==> config.mk <==
export PLATFORM = ihp-sg13g2
export DESIGN_NAME = mult4b_seq
export DESIGN_NICKNAME = d
export VERILOG_FILES = /design/src/rtl/adder4b.sv /design/src/rtl/mult4b_seq.sv
export SDC_FILE = /design/constraint.sdc
export NUM_CORES = 1
export LEC_CHECK = 0
export BUFFER_PORTS_ARGS = -buffer_cell sg13g2_buf_2
export CORE_ASPECT_RATIO = 0.8
export CORE_UTILIZATION = 30
export CTS_CLUSTER_DIAMETER = 150
export DETAILED_ROUTE_END_ITERATION = 8
export SYNTH_ARGS = -nofsm -noshare
export SYNTH_HDL_FRONTEND = slang
export SYNTH_SLANG_ARGS = --single-unit
==> constraint.sdc <==
create_clock -name clock -period 1 [get_ports clock]
set_clock_uncertainty 0.1 [all_clocks]
set_input_delay 0.05 -clock clock [delete_from_list [all_inputs] [get_ports clock]]
set_output_delay 0.05 -clock clock [all_outputs]
set_load 0.02 [all_outputs]
==> src/rtl/adder4b.sv <==
// rtl/adder4b.sv - 4-bit unsigned adder with carry-out as bit 4 of the sum
module adder4b (
    input  logic [3:0] A,
    input  logic [3:0] B,
    output logic [4:0] S
);

    assign S = {1'b0, A} + {1'b0, B};

endmodule

==> src/rtl/mult4b_seq.sv <==
// rtl/mult4b_seq.sv - sequential 4x4 unsigned shift-and-add multiplier, 8-bit product
// One partial product is added per CALC cycle through a single adder4b.
// The 9-bit accumulator {carry, hi, lo} is shifted right after every add.
// As a result, the adder carry lands in hi[3] and the carry register is never needed.
module mult4b_seq (
    input  logic       clock,
    input  logic       reset,
    input  logic       start,
    input  logic [3:0] A,
    input  logic [3:0] B,
    output logic [7:0] P,
    output logic       busy,
    output logic       done
);

    typedef enum logic [1:0] {
        IDLE = 2'd0,
        CALC = 2'd1,
        DONE = 2'd2
    } state_t;

    state_t     state;
    logic [3:0] mcand;
    logic [3:0] hi;
    logic [3:0] lo;
    logic [1:0] cnt;
    logic [3:0] add_b;
    logic [4:0] sum;

    // The multiplier LSB currently in lo[0] selects whether the multiplicand is added.
    assign add_b = lo[0] ? mcand : 4'b0000;

    adder4b u_adder (
        .A (hi),
        .B (add_b),
        .S (sum)
    );

    // Control FSM and datapath registers.
    // busy/done are registered alongside the state so they change only on state changes.
    always_ff @(posedge clock or posedge reset) begin
        if (reset) begin
            state <= IDLE;
            mcand <= 4'd0;
            hi    <= 4'd0;
            lo    <= 4'd0;
            cnt   <= 2'd0;
            P     <= 8'd0;
            busy  <= 1'b0;
            done  <= 1'b0;
        end else begin
            case (state)
                IDLE: begin
                    done <= 1'b0;
                    if (start) begin
                        mcand <= A;
                        hi    <= 4'd0;
                        lo    <= B;
                        cnt   <= 2'd0;
                        busy  <= 1'b1;
                        state <= CALC;
                    end
                end
                CALC: begin
                    // {carry, hi, lo} <= {sum, lo} >> 1
                    hi  <= sum[4:1];
                    lo  <= {sum[0], lo[3:1]};
                    cnt <= cnt + 2'd1;
                    if (cnt == 2'd3) begin
                        P     <= {sum[4:1], sum[0], lo[3:1]};
                        done  <= 1'b1;
                        state <= DONE;
                    end
                end
                DONE: begin
                    busy  <= 1'b0;
                    done  <= 1'b0;
                    state <= IDLE;
                end
                default: begin
                    busy  <= 1'b0;
                    done  <= 1'b0;
                    state <= IDLE;
                end
            endcase
        end
    end

endmodule
==> PnR_summary.wiki <==
{| class="wikitable"
! Metric !! Value
|-
| Nets in the synthesized netlist || 170
|-
| Core region area || 8154 um2
|-
| Antenna violations before repair || 0
|-
| Pre-CTS setup slack || -73.38 ps
|-
| CP Launch Type || register
|-
| Hpwl dp || 3801 um
|-
| Cell count after synthesis || 159
|-
| Number of filler instances in the final layout || 531
|-
| Per-cell routed wire length || 21.79 um
|-
| Sort of element at the end of the critical path || register
|-
| Final-report hold violation count || 0
|-
| Number of inserted diodes || 0
|-
| Iter 0 DRT Violations || 70
|-
| First-pass GRT wire length || 8740 um
|-
| Area fraction of the dominant cell type after synthesis || 49.62%
|-
| Number of max-cap violations || 0
|-
| Number of synthesis warnings || 1
|-
| Crit path arrival time || 1080 ps
|-
| Number of global-route vias before repair || 1489
|-
| Final #Nets || 246
|-
| Std-Cell Rows || 21
|-
| Combined flip-flop and latch cell area || 1285 um2
|-
| Combinational share of power || 39.4%
|-
| Sequential cell area fraction in the yosys report || 49.62%
|-
| Area growth syn-to-layout || 28.90%
|-
| Number of detailed-route iterations in the first pass || 4
|-
| Crit share post-route || 109.3%
|-
| VDD IR max || 11860 uV
|-
| Worst-path clk slew || 60 ps
|-
| Sum of Metal4 wire segment lengths after detailed routing || 105 um
|-
| Final period demand of the worst path || 1093 ps
|-
| Switching power share of the total || 31.47%
|-
| Yosys reg bits || 26
|-
| Setup repair after global routing missed its margin || true
|-
| Root Buffer Master || sg13g2_buf_4
|-
| Final hold slack || 27.01 ps
|-
| Via count of the routed design || 1370
|-
| Amount of wire on Metal3 after detailed routing || 2588 um
|-
| Worst-margin pin slew || 168.5 ps
|-
| Overall Power || 0.004524 W
|-
| Remaining max-slew budget at the tightest pin || 93.28%
|-
| Most common cell after layout, fill and taps aside || sg13g2_buf_1
|-
| Cell at the slowest stage of the critical path || sg13g2_dfrbpq_2
|-
| Clock tree from TritonCTS || built
|-
| Cell Area, Synth || 2567 um2
|-
| Ratio of routed vias to standard cells || 5.805
|-
| Highest cell delay on the worst timing path || 210 ps
|-
| Fraction of layout instances using a drive strength above 1 || 20.34%
|-
| Part of the power in the clock network || 10.0%
|-
| CTS Sinks || 26
|-
| Power density of the placed cells || 1367 nW/um2
|-
| Worst setup margin || -92.55 ps
|-
| Cell Count Post-Placement || 213
|-
| Data required time of the critical path || 990 ps
|-
| Number of max-fanout violations in the final report || 0
|-
| N_taps || 0
|-
| Min-delay worst type || in -> reg
|-
| Area leader, netlist || sg13g2_dfrbpq_1
|-
| Die width || 138.4 um
|-
| Number of nets with antenna violations after detailed routing || 0
|-
| Total area of multi-input combinational cells || 1170 um2
|-
| Initial core utilization || 31.49%
|-
| Weighted congestion reported at the end of routability-driven placement || 0.4716
|-
| Timing-limited maximum frequency || 0.9153 GHz
|-
| Leakage power summed over all cells || 317.1 nW
|-
| Total GRT Usage || 4.688%
|-
| Number of top-level pins || 21
|-
| Die footprint || 16300 um2
|-
| Depth of the CTS H-tree || 2
|-
| Die Span Y || 117.7 um
|-
| Max Transition Viols Final || 0
|-
| Clock network latency to the later pin of the worst-skew pair || 210 ps
|-
| Internal cell power || 0.003100 W
|-
| Routed wire length || 5142 um
|-
| Largest net degree at the start of global routing || 9
|-
| Post-placement cell area || 3008 um2
|-
| Average cell area after synthesis || 16.15 um2
|-
| Setup CP Type || reg -> reg
|-
| Final setup fails || 6
|-
| Wire length on Metal2 || 2448 um
|-
| Critical path cell sequence || a21o_2 > buf_1 > nand4_1 > a221oi_1 > or3_1 > o21ai_1
|-
| Violated checks || setup timing
|-
| Maximum count of clock buffers along a single path || 2
|-
| Ranking of synthesized cells by area || sg13g2_dfrbpq_1 50%, sg13g2_o21ai_1 7.1%, sg13g2_mux2_1 4.9%, sg13g2_a21oi_1 4.6%, sg13g2_nand2_1 4.5%
|-
| Clock buffers created by TritonCTS || 5
|-
| Port Buffer Count || 20
|-
| Finished Cell Area || 3309 um2
|-
| Most frequent cells in the layout || 38 x sg13g2_buf_1, 30 x sg13g2_buf_2, 20 x sg13g2_dfrbpq_1, 20 x sg13g2_o21ai_1, 16 x sg13g2_nand2_1
|-
| Sequential cell fraction of total power || 50.6%
|-
| DRC || 0
|-
| Count of cells along the worst hold path || 4
|-
| Result of the run || finished with violations
|-
| R2R depth || 6
|-
| Net switching power figure || 0.001424 W
|-
| Total grt overflow || 0
|-
| Final Non-Filler Cells || 236
|-
| Max Fanout on Critical Path || 5
|-
| Count of distinct cell types in the synthesized netlist || 29
|}
## power by group through the flow
stage          combinational (W)  clock, W  sequential (W)
6_report                 0.00178  0.000451         0.00229
5_1_grt                  0.00201  0.000512         0.00234
4_1_cts                  0.00175  0.000469         0.00228
3_5_place_dp             0.00168         0         0.00231
3_3_place_gp             0.00167         0         0.00230
2_1_floorplan           0.000992         0         0.00236
## final timing paths
check	end	slack, ps	startpoint
min in group asynchronous	P[5]	70	reset
worst max-delay path	P[6]	-90	mcand[0]
max in group asynchronous	hi[1]	510	reset
worst max register to register	P[6]	-90	mcand[0]
worst min register to register	busy	190	busy
worst min-delay path	lo[3]	30	B[3]
## cell families (layout without fill, tap and decap cells)
family	after synthesis	count (layout)	share of synthesized area, %
simple gates	57	57	19.79
compound gates	47	47	18.36
flops	26	26	49.62
buf+inv	18	95	5.018
mux	7	7	4.948
xor+xnor	4	4	2.262
## worst max-delay path: cells and delay by family (launching register included)
kind            cells  cell delay (ps)
flops               1              210
compound gates      3              350
simple gates        2              240
buf+inv             1               80
## repair_timing
item	in CTS	in global routing
gates resized for setup	3	6
setup endpoints to repair	11	13
hold endpoints to repair	9	0
hold buffers	8	0
setup buffers	5	2
pin swaps	9	10
## state kept, by name, summed over array words and instances, names as in the netlist
name	count
mcand	4
busy	1
done	1
hi	4
state	2
P	8
lo	4
cnt	2
## through the flow
stage | util [%] | TNS [ps]
floorplan | - | -63.68
global placement | 36.89 | -302.9
detailed placement | 36.89 | -442.7
CTS | 40.16 | -340.9
global route | 40.59 | -859.9
finish | 40.59 | -373.6
## Yosys cell counts, drive strengths merged
cell / count
a21o: 2
a21oi: 13
a221oi: 4
a22oi: 8
and2: 5
and3: 2
and4: 1
buf: 8
dfrbpq: 26
inv: 10
mux2: 7
nand2: 16
nand2b: 2
nand3: 4
nand4: 2
nor2: 13
nor2b: 2
nor3: 5
o21ai: 20
or2: 1
or3: 3
or4: 1
xnor2: 1
xor2: 3
## final cells by class
class	instances	area share, %
clock inverter	2	0.3289
clock buffer	6	2.412
sequential	26	38.82
timing repair buffer	77	21.44
inverter	10	1.645
multi-input combinational	115	35.36
## routing by layer
layer	GRT usage, %	share of wire, %	up-vias
Metal4	0	2.0	0
Metal3	8.076	50	24
Metal5	0	0	-
Metal2	11.04	48	614
Metal1	-	-	732
No activity file was read; power rests on OpenSTA's default activity.
